<file path="config.mk">
export PLATFORM = ihp-sg13g2
export DESIGN_NAME = lookup_arbiter
export DESIGN_NICKNAME = d
export VERILOG_FILES = /design/src/rtl/lookup_arbiter.sv
export SDC_FILE = /design/constraint.sdc
export NUM_CORES = 1
export LEC_CHECK = 0
export BUFFER_PORTS_ARGS = -buffer_cell sg13g2_buf_4
export CAP_MARGIN = 20
export CORE_AREA = 20 20 262 265
export CTS_BUF_LIST = sg13g2_buf_8
export CTS_CLUSTER_DIAMETER = 200
export CTS_CLUSTER_SIZE = 6
export DETAILED_ROUTE_END_ITERATION = 6
export DIE_AREA = 0 0 282 285
export GPL_TIMING_DRIVEN = 0
export PLACE_DENSITY = 0.66
export SYNTH_ARGS = -nofsm -noshare
export SYNTH_HDL_FRONTEND = slang
export SYNTH_SLANG_ARGS = --single-unit
</file>
<file path="constraint.sdc">
create_clock -name sys_clk -period 3.6 [get_ports sys_clk]
set_input_delay 0.18 -clock sys_clk [delete_from_list [all_inputs] [get_ports sys_clk]]
set_output_delay 0.18 -clock sys_clk [all_outputs]
set_load 0.01 [all_outputs]
</file>
<file path="src/rtl/lookup_arbiter.sv">
// Round-robin arbiter sharing one flow-table lookup engine among NREQ forwarders.
// Optional watchdog on stalled lookups: define LOOKUP_ARB_TIMEOUT_EN.
module lookup_arbiter #(
  parameter int unsigned NREQ    = 4,
  parameter int unsigned DATA_W  = 116,
  parameter int unsigned PORT_W  = 4,
  parameter int unsigned TIMEOUT = 1023
) (
  input  logic                     sys_clk,
  input  logic                     sys_rst,
  input  logic [NREQ-1:0]          req_lookup_req,
  input  logic [NREQ*DATA_W-1:0]   req_lookup_data,
  output logic [NREQ-1:0]          req_lookup_ack,
  output logic [NREQ-1:0]          req_lookup_err,
  output logic [PORT_W-1:0]        req_lookup_fwd_port,
  output logic                     of_lookup_req,
  output logic [DATA_W-1:0]        of_lookup_data,
  input  logic                     of_lookup_ack,
  input  logic                     of_lookup_err,
  input  logic [PORT_W-1:0]        of_lookup_fwd_port
);

  localparam int unsigned IdxW = (NREQ > 1) ? $clog2(NREQ) : 1;

  typedef enum logic [1:0] {StIdle, StBusy, StRelease} state_e;

  state_e            state_q;
  logic [IdxW-1:0]   rr_ptr_q;
  logic [IdxW-1:0]   gnt_q;
  logic [NREQ-1:0]   ack_q;
  logic [NREQ-1:0]   err_q;
  logic [PORT_W-1:0] fwd_port_q;
  logic              of_req_q;
  logic [DATA_W-1:0] of_data_q;

  // First requesting index at or after rr_ptr, wrapping modulo NREQ.
  logic            pick_found;
  logic [IdxW-1:0] pick_idx;

  always_comb begin
    int unsigned j;
    pick_found = 1'b0;
    pick_idx   = '0;
    for (int unsigned k = 0; k < NREQ; k++) begin
      j = int'(rr_ptr_q) + k;
      if (j >= NREQ) j = j - NREQ;
      if (!pick_found && req_lookup_req[j]) begin
        pick_found = 1'b1;
        pick_idx   = IdxW'(j);
      end
    end
  end

  logic [IdxW-1:0] gnt_next;
  assign gnt_next = (gnt_q == IdxW'(NREQ - 1)) ? '0 : gnt_q + 1'b1;

  logic timeout_hit;
`ifdef LOOKUP_ARB_TIMEOUT_EN
  localparam int unsigned CntW = $clog2(TIMEOUT + 1);
  logic [CntW-1:0] cnt_q;
  assign timeout_hit = (state_q == StBusy) && (cnt_q == CntW'(TIMEOUT));

  always_ff @(posedge sys_clk or negedge sys_rst) begin
    if (!sys_rst) begin
      cnt_q <= '0;
    end else if (state_q == StBusy) begin
      cnt_q <= cnt_q + 1'b1;
    end else begin
      cnt_q <= '0;
    end
  end
`else
  assign timeout_hit = 1'b0;
`endif

  always_ff @(posedge sys_clk or negedge sys_rst) begin
    if (!sys_rst) begin
      state_q    <= StIdle;
      rr_ptr_q   <= '0;
      gnt_q      <= '0;
      ack_q      <= '0;
      err_q      <= '0;
      fwd_port_q <= '0;
      of_req_q   <= 1'b0;
      of_data_q  <= '0;
    end else begin
      unique case (state_q)
        StIdle: begin
          if (pick_found) begin
            gnt_q     <= pick_idx;
            of_data_q <= req_lookup_data[pick_idx*DATA_W +: DATA_W];
            of_req_q  <= 1'b1;
            state_q   <= StBusy;
          end
        end
        StBusy: begin
          if (of_lookup_ack || of_lookup_err || timeout_hit) begin
            of_req_q <= 1'b0;
            rr_ptr_q <= gnt_next;
            state_q  <= StRelease;
            // Error (including watchdog) takes priority over a coincident ack.
            if (of_lookup_err || timeout_hit) begin
              err_q      <= NREQ'(1) << gnt_q;
              fwd_port_q <= '0;
            end else begin
              ack_q      <= NREQ'(1) << gnt_q;
              fwd_port_q <= of_lookup_fwd_port;
            end
          end
        end
        StRelease: begin
          // No arbitration here so the just-served requester's stale req is skipped.
          ack_q      <= '0;
          err_q      <= '0;
          fwd_port_q <= '0;
          state_q    <= StIdle;
        end
        default: state_q <= StIdle;
      endcase
    end
  end

  assign req_lookup_ack      = ack_q;
  assign req_lookup_err      = err_q;
  assign req_lookup_fwd_port = fwd_port_q;
  assign of_lookup_req       = of_req_q;
  assign of_lookup_data      = of_data_q;

endmodule
</file>
==> impl_metrics.py, run 1 <==
metrics = {
    "worst_setup_path": {
        "reg2reg_slack_ns": 0.53,
        "cp-end-kind": "flip-flop",
        "startpoint_type": "flip-flop",
        "critPathBufInv": 11,
        "critPathArrivalTime_ns": 3.26,
        "crit_type": "reg -> reg",
        "crit_family": "buffers and inverters",
        "rr_endpoint": "of_lookup_data[52]$_DFFE_PN0P_",
        "path_common_cell": "buf_8",
        "cp_slowest_cell": "buf_1",
        "r2r-start": "rr_ptr_q[1]$_DFFE_PN0P_",
        "cp_max_fo": 8,
        "crit_chain": "buf_8 > mux2_1 > buf_8 > buf_1 > nand2_2 > buf_8 > buf_1 > nand3_1 > buf_8 > buf_1 > buf_8 > buf_1 > buf_8 > buf_1 > nand4_1 > nand4_1",
        "critPathMaxStageDelay_ns": 0.34,
        "required_ns": 3.78,
        "r2r_cells": 16,
    },
    "synth": {
        "synth_mux_area_share_pct": 0.2356,
        "yosysTopAreaCellShare_pct": 28.62,
        "yosys.area_share.simple_pct": 43.37,
        "ys.flop_type": "dfrbpq_1",
        "ys_types": 30,
        "netlist.top_cell.by_area": "dfrbpq_1",
        "netlist_area_um2": 23110,
        "synth-xor-area-share_pct": 0,
        "synth_compound_area_share_pct": 13.96,
        "syn-num-nets": 2182,
        "yosysWarnings": 1,
        "yosysMostFrequentCell": "nand4_1",
        "ys_seq_area_share_pct": 28.62,
        "synth-seq-cells": 135,
        "yosys-top-cells-area": "dfrbpq_1, nand4_1, nand3_1",
        "avgSynthCellArea_um2": 13.54,
        "synth_comb_area_leader": "simple AND/OR/NAND/NOR gates",
        "synthCells": 1706,
        "synth_common_cells": "nand4_1, nand3_1, o21ai_1",
    },
    "global_route": {
        "use_metal4_pct": 1.520,
        "grt_util_metal2_pct": 40.41,
        "grt_pass1_vias": 17880,
        "track_usage_pct": 17.01,
        "grt_max_degree": 17,
        "grt_pass1_wl_um": 150100,
        "grtUsagemetal3_pct": 27.59,
        "antenna_found_initial": 0,
        "busiest_layer": "Metal2",
        "grt_overflow_total": 0,
    },
    "pwr": {
        "total_leakage_power_nw": 1752,
        "p_per_area_nw_per_um2": 319.3,
        "ir_drop_mv": 8.077,
        "p_total_w": 0.01113,
    },
    "clock_network": {
        "cts_root_buffer": "buf_8",
        "cts_buffer_depth": 3,
        "ctsResizeCount": 0,
        "cts_tree": "done",
        "htree_levels": 5,
        "clk_pin_slew_ns": 0.03,
        "cts_sinks": 135,
        "hold_buffers": 0,
        "cts_buffers": 49,
        "insertion_delay_ns": 0.31,
        "postCtsSetupBuffers": 0,
    },
    "status": {
        "status": "finished with violations",
        "violations": "fanout limit",
    },
    "drt": {
        "first_iter_violations": 1462,
        "wl_um": 107600,
        "viasPerCell": 7.013,
        "drc": 0,
        "firstDrtPassIters": 5,
        "drt-wirelength-per-cell_um": 41.17,
        "postRouteAntennaNets": 0,
        "num_vias": 18330,
    },
    "place": {
        "gp_congestion": 0.6632,
        "dp_hpwl_um": 90460,
        "placed_area_um2": 33610,
        "io_buffers": 601,
    },
    "hold_path": {
        "whs_path_depth": 3,
        "holdCritStartpoint": "req_lookup_data[86]",
        "hold_class": "in -> reg",
        "holdPathEnd": "of_lookup_data[86]$_DFFE_PN0P_",
    },
    "floorplanning": {
        "initial_core_util_pct": 39.56,
        "dieHeight_um": 285,
        "num_tap_cells": 0,
        "placement_rows": 64,
        "core_area_um2": 58410,
        "die-area_um2": 80370,
        "die_w_um": 282,
        "io_pins": 605,
    },
    "sta": {
        "finalSetupTns_ns": 0,
        "finalCriticalPeriod_ns": 3.072,
        "setup_viol": 0,
        "drv_fanout": 1,
        "maxSlewHeadroom_pct": 66.20,
        "rsz0062_at_grt": "no",
        "fin_crit_sh_pct": 85.33,
        "worstMarginPinSlew_ns": 0.8475,
        "fmax_ghz": 0.3255,
        "slew_viol_final": 0,
        "finalHoldViolations": 0,
        "fin_worst_skew_ns": 0.009752,
    },
    "final_layout": {
        "area_growth_syn_to_layout_pct": 50.81,
        "fillers": 3303,
        "final_cell_area_um2": 34850,
        "drive_above_1_share_pct": 31.25,
        "diodes": 0,
        "final_net_count": 3085,
    },
    "job": {
        "drv_cap": 0,
    },
}
worst reg2reg max path, delay by kind of cell (launching register included):
family,cells,stage delay (ns)
buffers and inverters,11,2.09
AND/OR/NAND/NOR,4,0.52
flip-flops,1,0.18
multiplexers,1,0.15
layout by cell type (no fill, tap or decap):
master	instances
dfrbpq_1	135
nand2b_1	44
buf_16	12
nor3_1	1
nor2b_1	120
buf_8	83
nand3_1	225
and3_2	1
nand3b_1	1
mux2_1	3
nand4_1	390
inv_1	18
buf_1	336
nand2_2	2
nor2_1	6
a21oi_1	48
nor2b_2	1
nor2_2	2
or2_2	1
nor4_2	1
buf_4	629
and2_1	5
a21o_1	46
o21ai_1	160
nand2_1	130
buf_2	84
a221oi_1	43
and4_1	74
nor3_2	1
a22oi_1	12
area by class of cell:
| type | instances | area (µm²) | share of cell area, % |
|---|---|---|---|
| flip-flops and latches | 135 | 6613 | 18.98 |
| repair buffers | 852 | 10550 | 30.26 |
| multi-input cells | 1317 | 13300 | 38.17 |
| clock buffers | 49 | 1156 | 3.317 |
| inverters | 11 | 59.88 | 0.1718 |
| plain buffers | 243 | 3132 | 8.987 |
| clock inverters | 7 | 38.10 | 0.1093 |
state kept, by name (all words and copies together) (netlist names):
signal,count
req_lookup_ack,4
of_lookup_data,116
rr_ptr_q,2
req_lookup_fwd_port,4
state_q,2
of_lookup_req,1
req_lookup_err,4
gnt_q,2
metrics by stage:
step,utilization [%],hold slack [ns],std cells,worst slack [ns]
finish,59.66,0.08970,2614,0.5282
global route,59.66,0.05461,2614,0.3676
CTS,59.58,0.06396,2608,0.5480
detailed placement,57.54,0.2921,2552,0.5783
global placement,54.49,0.2943,2307,2.099
floorplan,-,0.2770,1706,2.343
where the power goes:
group | total, W | internal (W) | switching, W
sequential | 0.00334 | 0.00308 | 0.000265
combinational | 0.00621 | 0.00274 | 0.00347
clock | 0.00158 | 0.00100 | 0.000574
total | 0.0111 | 0.00682 | 0.00431
routing by layer:
metal	vias up	wire, µm	part of all wire (%)
Metal2	8788	49680	46
Metal5	-	456	0.42
Metal4	35	8577	8.0
Metal1	8444	-	-
Metal3	1066	48910	45
worst max-delay path by stage:
stage	startpoint	to	slack, ns	cells past startpoint
2_1_floorplan	rr_ptr_q[1]$_DFFE_PN0P_	of_lookup_data[47]$_DFFE_PN0P_	2.34	11
3_3_place_gp	req_lookup_req[3]	of_lookup_data[60]$_DFFE_PN0P_	2.10	9
3_5_place_dp	rr_ptr_q[1]$_DFFE_PN0P_	of_lookup_data[57]$_DFFE_PN0P_	0.58	16
4_1_cts	rr_ptr_q[1]$_DFFE_PN0P_	of_lookup_data[52]$_DFFE_PN0P_	0.55	16
5_1_grt	rr_ptr_q[1]$_DFFE_PN0P_	of_lookup_data[52]$_DFFE_PN0P_	0.37	16
6_report	rr_ptr_q[1]$_DFFE_PN0P_	of_lookup_data[52]$_DFFE_PN0P_	0.53	16
cell families after synthesis:
family,after synthesis
flops,135
mux,3
simple gates,1005
buf+inv,254
compound gates,309
No activity file was read; power rests on OpenSTA's default activity.
==> run 2: changes to the inputs <==
CORE_AREA = 20 20 236 239   (was 20 20 262 265)
CTS_BUF_LIST = not set   (was sg13g2_buf_8)
DIE_AREA = 0 0 256 259   (was 0 0 282 285)
PLACE_DENSITY = 0.81   (was 0.66)
clock period = 3.44 ns   (was 3.6 ns; I/O delays follow)
==> impl_metrics.py, run 2 (synthesis results as in run 1) <==
metrics = {
    "worst_setup_path": {
        "critPathArrivalTime_ns": 3.18,
        "rr_endpoint": "of_lookup_data[59]$_DFFE_PN0P_",
        "reg2reg_slack_ns": 0.51,
        "crit_family": "buffers and inverters",
        "startpoint_type": "flip-flop",
        "cp-end-kind": "flip-flop",
        "critPathBufInv": 11,
        "cp_max_fo": 8,
        "r2r_cells": 16,
        "r2r-start": "rr_ptr_q[1]$_DFFE_PN0P_",
        "crit_type": "reg -> reg",
        "critPathMaxStageDelay_ns": 0.27,
        "crit_chain": "buf_8 > mux2_1 > buf_8 > buf_1 > nand2_2 > buf_8 > buf_1 > nand3_1 > buf_8 > buf_1 > buf_8 > buf_1 > buf_8 > buf_1 > nand4_1 > nand4_1",
        "required_ns": 3.69,
        "path_common_cell": "buf_8",
        "cp_slowest_cell": "buf_1",
    },
    "hold_path": {
        "holdCritStartpoint": "req_lookup_data[70]",
        "holdPathEnd": "of_lookup_data[70]$_DFFE_PN0P_",
        "whs_path_depth": 3,
        "hold_class": "in -> reg",
    },
    "floorplanning": {
        "placement_rows": 57,
        "io_pins": 605,
        "initial_core_util_pct": 49.76,
        "core_area_um2": 46440,
        "num_tap_cells": 0,
        "die-area_um2": 66300,
        "dieHeight_um": 259,
        "die_w_um": 256,
    },
    "sta": {
        "fin_hold_ws_ns": 0.02265,
        "rsz0062_at_grt": "no",
        "finalCriticalPeriod_ns": 2.928,
        "finalHoldViolations": 0,
        "fin_crit_sh_pct": 85.11,
        "drv_fanout": 4,
        "slew_viol_final": 0,
        "maxSlewHeadroom_pct": 71.05,
        "worstMarginPinSlew_ns": 0.7259,
        "finalSetupTns_ns": 0,
        "fmax_ghz": 0.3416,
        "fin_worst_skew_ns": 0.01199,
        "setup_viol": 0,
    },
    "pwr": {
        "switching_share_pct": 37.84,
        "clkPwrFrac_pct": 17.1,
        "p_int_w": 0.007522,
        "p_sw_w": 0.004580,
        "p_per_area_nw_per_um2": 340.2,
        "pwr-share-comb_pct": 53.9,
        "total_leakage_power_nw": 1009,
        "ir_drop_mv": 8.822,
        "pwr-share-seq_pct": 29.0,
    },
    "drt": {
        "firstDrtPassIters": 5,
        "drt-wirelength-per-cell_um": 39.62,
        "postRouteAntennaNets": 0,
        "viasPerCell": 7.190,
        "drc": 0,
        "num_vias": 18950,
        "first_iter_violations": 1694,
        "wl_um": 104400,
    },
    "clock_network": {
        "cts_tree": "done",
        "ctsResizeCount": 0,
        "cts_root_buffer": "buf_8",
        "hold_buffers": 20,
        "postCtsSetupBuffers": 0,
        "cts_sinks": 135,
        "htree_levels": 5,
        "clk_pin_slew_ns": 0.03,
        "cts_buffers": 49,
        "cts_buffer_depth": 3,
        "insertion_delay_ns": 0.38,
    },
    "place": {
        "io_buffers": 601,
        "gp_congestion": 0.6434,
        "dp_hpwl_um": 86620,
    },
    "status": {
        "status": "finished with violations",
        "violations": "fanout limit",
    },
    "global_route": {
        "grt_overflow_total": 0,
        "antenna_found_initial": 0,
        "grt_max_degree": 17,
        "track_usage_pct": 20.06,
        "grt_pass1_wl_um": 146400,
        "grt_pass1_vias": 18030,
    },
    "final_layout": {
        "final_common_cell": "buf_4",
        "drive_above_1_share_pct": 30.99,
        "area_growth_syn_to_layout_pct": 53.95,
        "diodes": 0,
        "largest_reg_flops": 116,
        "layout_common_cells": "buf_4, nand4_1, buf_1, nand3_1, o21ai_1",
        "final_net_count": 3107,
    },
    "job": {
        "drv_cap": 0,
    },
}
==> run 2: changes by cell type in the layout (fill, tap and decap cells not counted) <==
cell,previous run,this run
buf_1,336,334
buf_16,12,28
buf_8,83,67
dlygate4sd3_1,0,24
==> run 2: worst max path at each step <==
| stage | depth (start not counted) | slack [ns] | end | startpoint |
|---|---|---|---|---|
| after detailed placement | 16 | 0.57 | of_lookup_data[59]$_DFFE_PN0P_ | rr_ptr_q[1]$_DFFE_PN0P_ |
| after global placement | 9 | 1.97 | of_lookup_data[19]$_DFFE_PN0P_ | req_lookup_req[2] |
| after CTS | 16 | 0.53 | of_lookup_data[59]$_DFFE_PN0P_ | rr_ptr_q[1]$_DFFE_PN0P_ |
| after floorplan | 11 | 2.18 | of_lookup_data[47]$_DFFE_PN0P_ | rr_ptr_q[1]$_DFFE_PN0P_ |
| final | 16 | 0.51 | of_lookup_data[59]$_DFFE_PN0P_ | rr_ptr_q[1]$_DFFE_PN0P_ |
| after global routing | 16 | 0.37 | of_lookup_data[59]$_DFFE_PN0P_ | rr_ptr_q[1]$_DFFE_PN0P_ |
==> run 2: area by class of cell <==
class / count / area [µm²]
fill: 2161 / 10860
multi-input combinational: 1317 / 13300
clock buffer: 49 / 1504
sequential: 135 / 6613
inverter: 11 / 59.88
clock inverter: 7 / 38.10
timing repair buffer: 874 / 10920
buffer: 243 / 3132
==> run 2: worst reg2reg max path, stage by stage (launching register included) <==
cell	delay [ns]
dfrbpq_1	0.18
buf_8	0.08
mux2_1	0.15
buf_8	0.08
buf_1	0.27
nand2_2	0.12
buf_8	0.11
buf_1	0.27
nand3_1	0.13
buf_8	0.10
buf_1	0.27
buf_8	0.16
buf_1	0.26
buf_8	0.16
buf_1	0.19
nand4_1	0.18
nand4_1	0.08
==> run 2: metal layers <==
metal   wire, µm  up-vias  share of wire (%)  track usage, %
Metal5       467        -               0.45          0.1199
Metal4     11470       68                 11           3.530
Metal3     47140     1478                 45           32.00
Metal2     45350     8911                 43           46.60
Metal1         -     8495                  -               -
==> run 2: power by group through the flow <==
stage | Sequential (W) | Clock [W] | Combinational [W]
3_5_place_dp | 0.00351 | 0 | 0.00627
2_1_floorplan | 0.00357 | 0 | 0.00321
3_3_place_gp | 0.00349 | 0 | 0.00565
5_1_grt | 0.00355 | 0.00213 | 0.00689
6_report | 0.00351 | 0.00207 | 0.00652
4_1_cts | 0.00350 | 0.00205 | 0.00636
==> run 2: per-stage QoR <==
step / area [µm²] / std cells / util (%) / setup slack (ns) / power (W)
3_3_place_gp: 31830 / 2307 / 68.55 / 1.969 / 0.009141
3_5_place_dp: 33640 / 2556 / 72.44 / 0.5708 / 0.009778
6_report: 35570 / 2636 / 76.60 / 0.5124 / 0.01210
4_1_cts: 35510 / 2632 / 76.46 / 0.5263 / 0.01191
5_1_grt: 35570 / 2636 / 76.60 / 0.3727 / 0.01258
2_1_floorplan: 23110 / 1706 / - / 2.183 / 0.006783
==> run 3: changes to the inputs <==
==> constraint.sdc (replaced) <==
create_clock -name sys_clk -period 3.44 [get_ports sys_clk]
set_input_delay 0.516 -clock sys_clk [delete_from_list [all_inputs] [get_ports sys_clk]]
set_output_delay 0.516 -clock sys_clk [all_outputs]
set_load 0.01 [all_outputs]
==> impl_metrics.py, run 3 (synthesis results as in run 1) <==
metrics = {
    "sta": {
        "finalHoldViolations": 0,
        "finalSetupTns_ns": 0,
        "worstMarginPinSlew_ns": 0.7268,
        "fmax_ghz": 0.3423,
        "fin_worst_skew_ns": 0.01190,
        "drv_fanout": 4,
        "setup_viol": 0,
        "finalCriticalPeriod_ns": 2.922,
        "rsz0062_at_grt": "no",
        "fin_crit_sh_pct": 84.93,
        "slew_viol_final": 0,
        "maxSlewHeadroom_pct": 71.01,
    },
    "worst_setup_path": {
        "cp_slowest_cell": "buf_1",
        "startpoint_type": "flip-flop",
        "critPathArrivalTime_ns": 3.17,
        "path_common_cell": "buf_8",
        "startpoint": "rr_ptr_q[1]$_DFFE_PN0P_",
        "required_ns": 3.69,
        "cp_max_fo": 8,
        "r2r-start": "rr_ptr_q[1]$_DFFE_PN0P_",
        "crit_chain": "buf_8 > mux2_1 > buf_8 > buf_1 > nand2_2 > buf_8 > buf_1 > nand3_1 > buf_8 > buf_1 > buf_8 > buf_1 > buf_8 > buf_1 > nand4_1 > nand4_1",
        "crit_family": "buffers and inverters",
        "reg2reg_slack_ns": 0.52,
        "critPathMaxStageDelay_ns": 0.28,
        "cp-end-kind": "flip-flop",
        "crit_type": "reg -> reg",
        "critPathBufInv": 11,
    },
    "final_layout": {
        "fillers": 2196,
        "final_cell_area_um2": 35180,
        "diodes": 0,
        "drive_above_1_share_pct": 31.28,
        "multi_input_area_um2": 13300,
        "layout_common_cells": "buf_4, nand4_1, buf_1, nand3_1, o21ai_1",
        "final_net_count": 3083,
        "seq_area_um2": 6613,
        "area_growth_syn_to_layout_pct": 52.25,
        "largest_reg_flops": 116,
        "final_common_cell": "buf_4",
    },
    "global_route": {
        "grt_pass1_vias": 17940,
        "track_usage_pct": 20.01,
        "antenna_found_initial": 0,
        "grt_max_degree": 17,
        "grt_pass1_wl_um": 146000,
        "grt_overflow_total": 0,
    },
    "clock_network": {
        "insertion_delay_ns": 0.38,
        "cts_sinks": 135,
        "ctsResizeCount": 0,
        "postCtsSetupBuffers": 0,
        "cts_tree": "done",
        "cts_root_buffer": "buf_8",
        "cts_buffers": 49,
        "cts_buffer_depth": 3,
        "hold_buffers": 0,
        "htree_levels": 5,
        "clk_pin_slew_ns": 0.03,
    },
    "floorplanning": {
        "die_w_um": 256,
        "die-area_um2": 66300,
        "dieHeight_um": 259,
        "initial_core_util_pct": 49.76,
        "io_pins": 605,
        "core_area_um2": 46440,
        "num_tap_cells": 0,
        "placement_rows": 57,
    },
    "pwr": {
        "p_per_area_nw_per_um2": 341.7,
        "total_leakage_power_nw": 1022,
        "ir_drop_mv": 8.016,
    },
    "drt": {
        "routed-wl-metal4_um": 11420,
        "wl_metal3_um": 46980,
        "drc": 0,
        "wl_metal2_um": 45120,
        "first_iter_violations": 1604,
        "viasPerCell": 7.204,
        "firstDrtPassIters": 6,
        "postRouteAntennaNets": 0,
        "wl_um": 104100,
        "drt-wirelength-per-cell_um": 39.86,
        "num_vias": 18820,
    },
    "hold_path": {
        "hold_class": "reg -> reg",
        "holdCritStartpoint": "req_lookup_err[1]$_DFFE_PN0P_",
    },
    "status": {
        "violations": "fanout limit",
        "status": "finished with violations",
    },
    "place": {
        "dp_hpwl_um": 86620,
        "gp_congestion": 0.6434,
        "placed_area_um2": 33640,
        "io_buffers": 601,
    },
    "job": {
        "drv_cap": 0,
    },
}
run 3: changes by cell type in the layout (fill, tap and decap cells not counted):
cell and delta:
dlygate4sd3_1 -24
run 3: through the flow:
step | hold slack, ns | std cells | power [W] | setup WS, ns | util, %
2_1_floorplan | 0.2978 | 1706 | 0.006783 | 1.877 | -
3_3_place_gp | 0.2931 | 2307 | 0.009141 | 1.625 | 68.55
3_5_place_dp | 0.2957 | 2556 | 0.009778 | 0.2493 | 72.44
4_1_cts | 0.3041 | 2612 | 0.01185 | 0.5263 | 75.76
5_1_grt | 0.3160 | 2612 | 0.01250 | 0.3727 | 75.76
6_report | 0.3004 | 2612 | 0.01202 | 0.5183 | 75.76
run 3: worst min-delay path, delay by kind of cell (launching register included):
family / cells / cell delay (ns)
AOI/OAI and AO/OA: 1 / 0.04
DFF: 1 / 0.19
and+or+nand+nor: 1 / 0.04
run 3: final timing paths:
| path | end | depth (start not counted) |
|---|---|---|
| worst min register to register | req_lookup_err[1]$_DFFE_PN0P_ | 2 |
| worst min-delay path | req_lookup_err[1]$_DFFE_PN0P_ | 2 |
| worst max register to register | of_lookup_data[59]$_DFFE_PN0P_ | 16 |
| min in group asynchronous | req_lookup_err[3]$_DFFE_PN0P_ | 3 |
| worst max-delay path | of_lookup_data[59]$_DFFE_PN0P_ | 16 |
| max in group asynchronous | of_lookup_data[15]$_DFFE_PN0P_ | 5 |
run 3: final cells by class:
cell class                      count  share of cell area [%]
Buffer                            243                   8.902
Clock buffer                       49                   4.276
Clock inverter                      7                  0.1083
Inverter                           11                  0.1702
Multi-Input combinational cell   1317                   37.81
Sequential cell                   135                   18.80
Timing Repair Buffer              850                   29.93
run 3: per-layer routing:
layer | track usage, % | part of all wire (%) | up-vias
Metal5 | 0.1199 | 0.58 | -
Metal4 | 3.490 | 11 | 76
Metal1 | - | - | 8439
Metal2 | 46.46 | 43 | 8823
Metal3 | 31.97 | 45 | 1478
run 3: report_power, final:
part,switching (W),internal [W]
Sequential,0.000289,0.00322
Combinational,0.00359,0.00286
Clock,0.000681,0.00139
Total,0.00456,0.00746
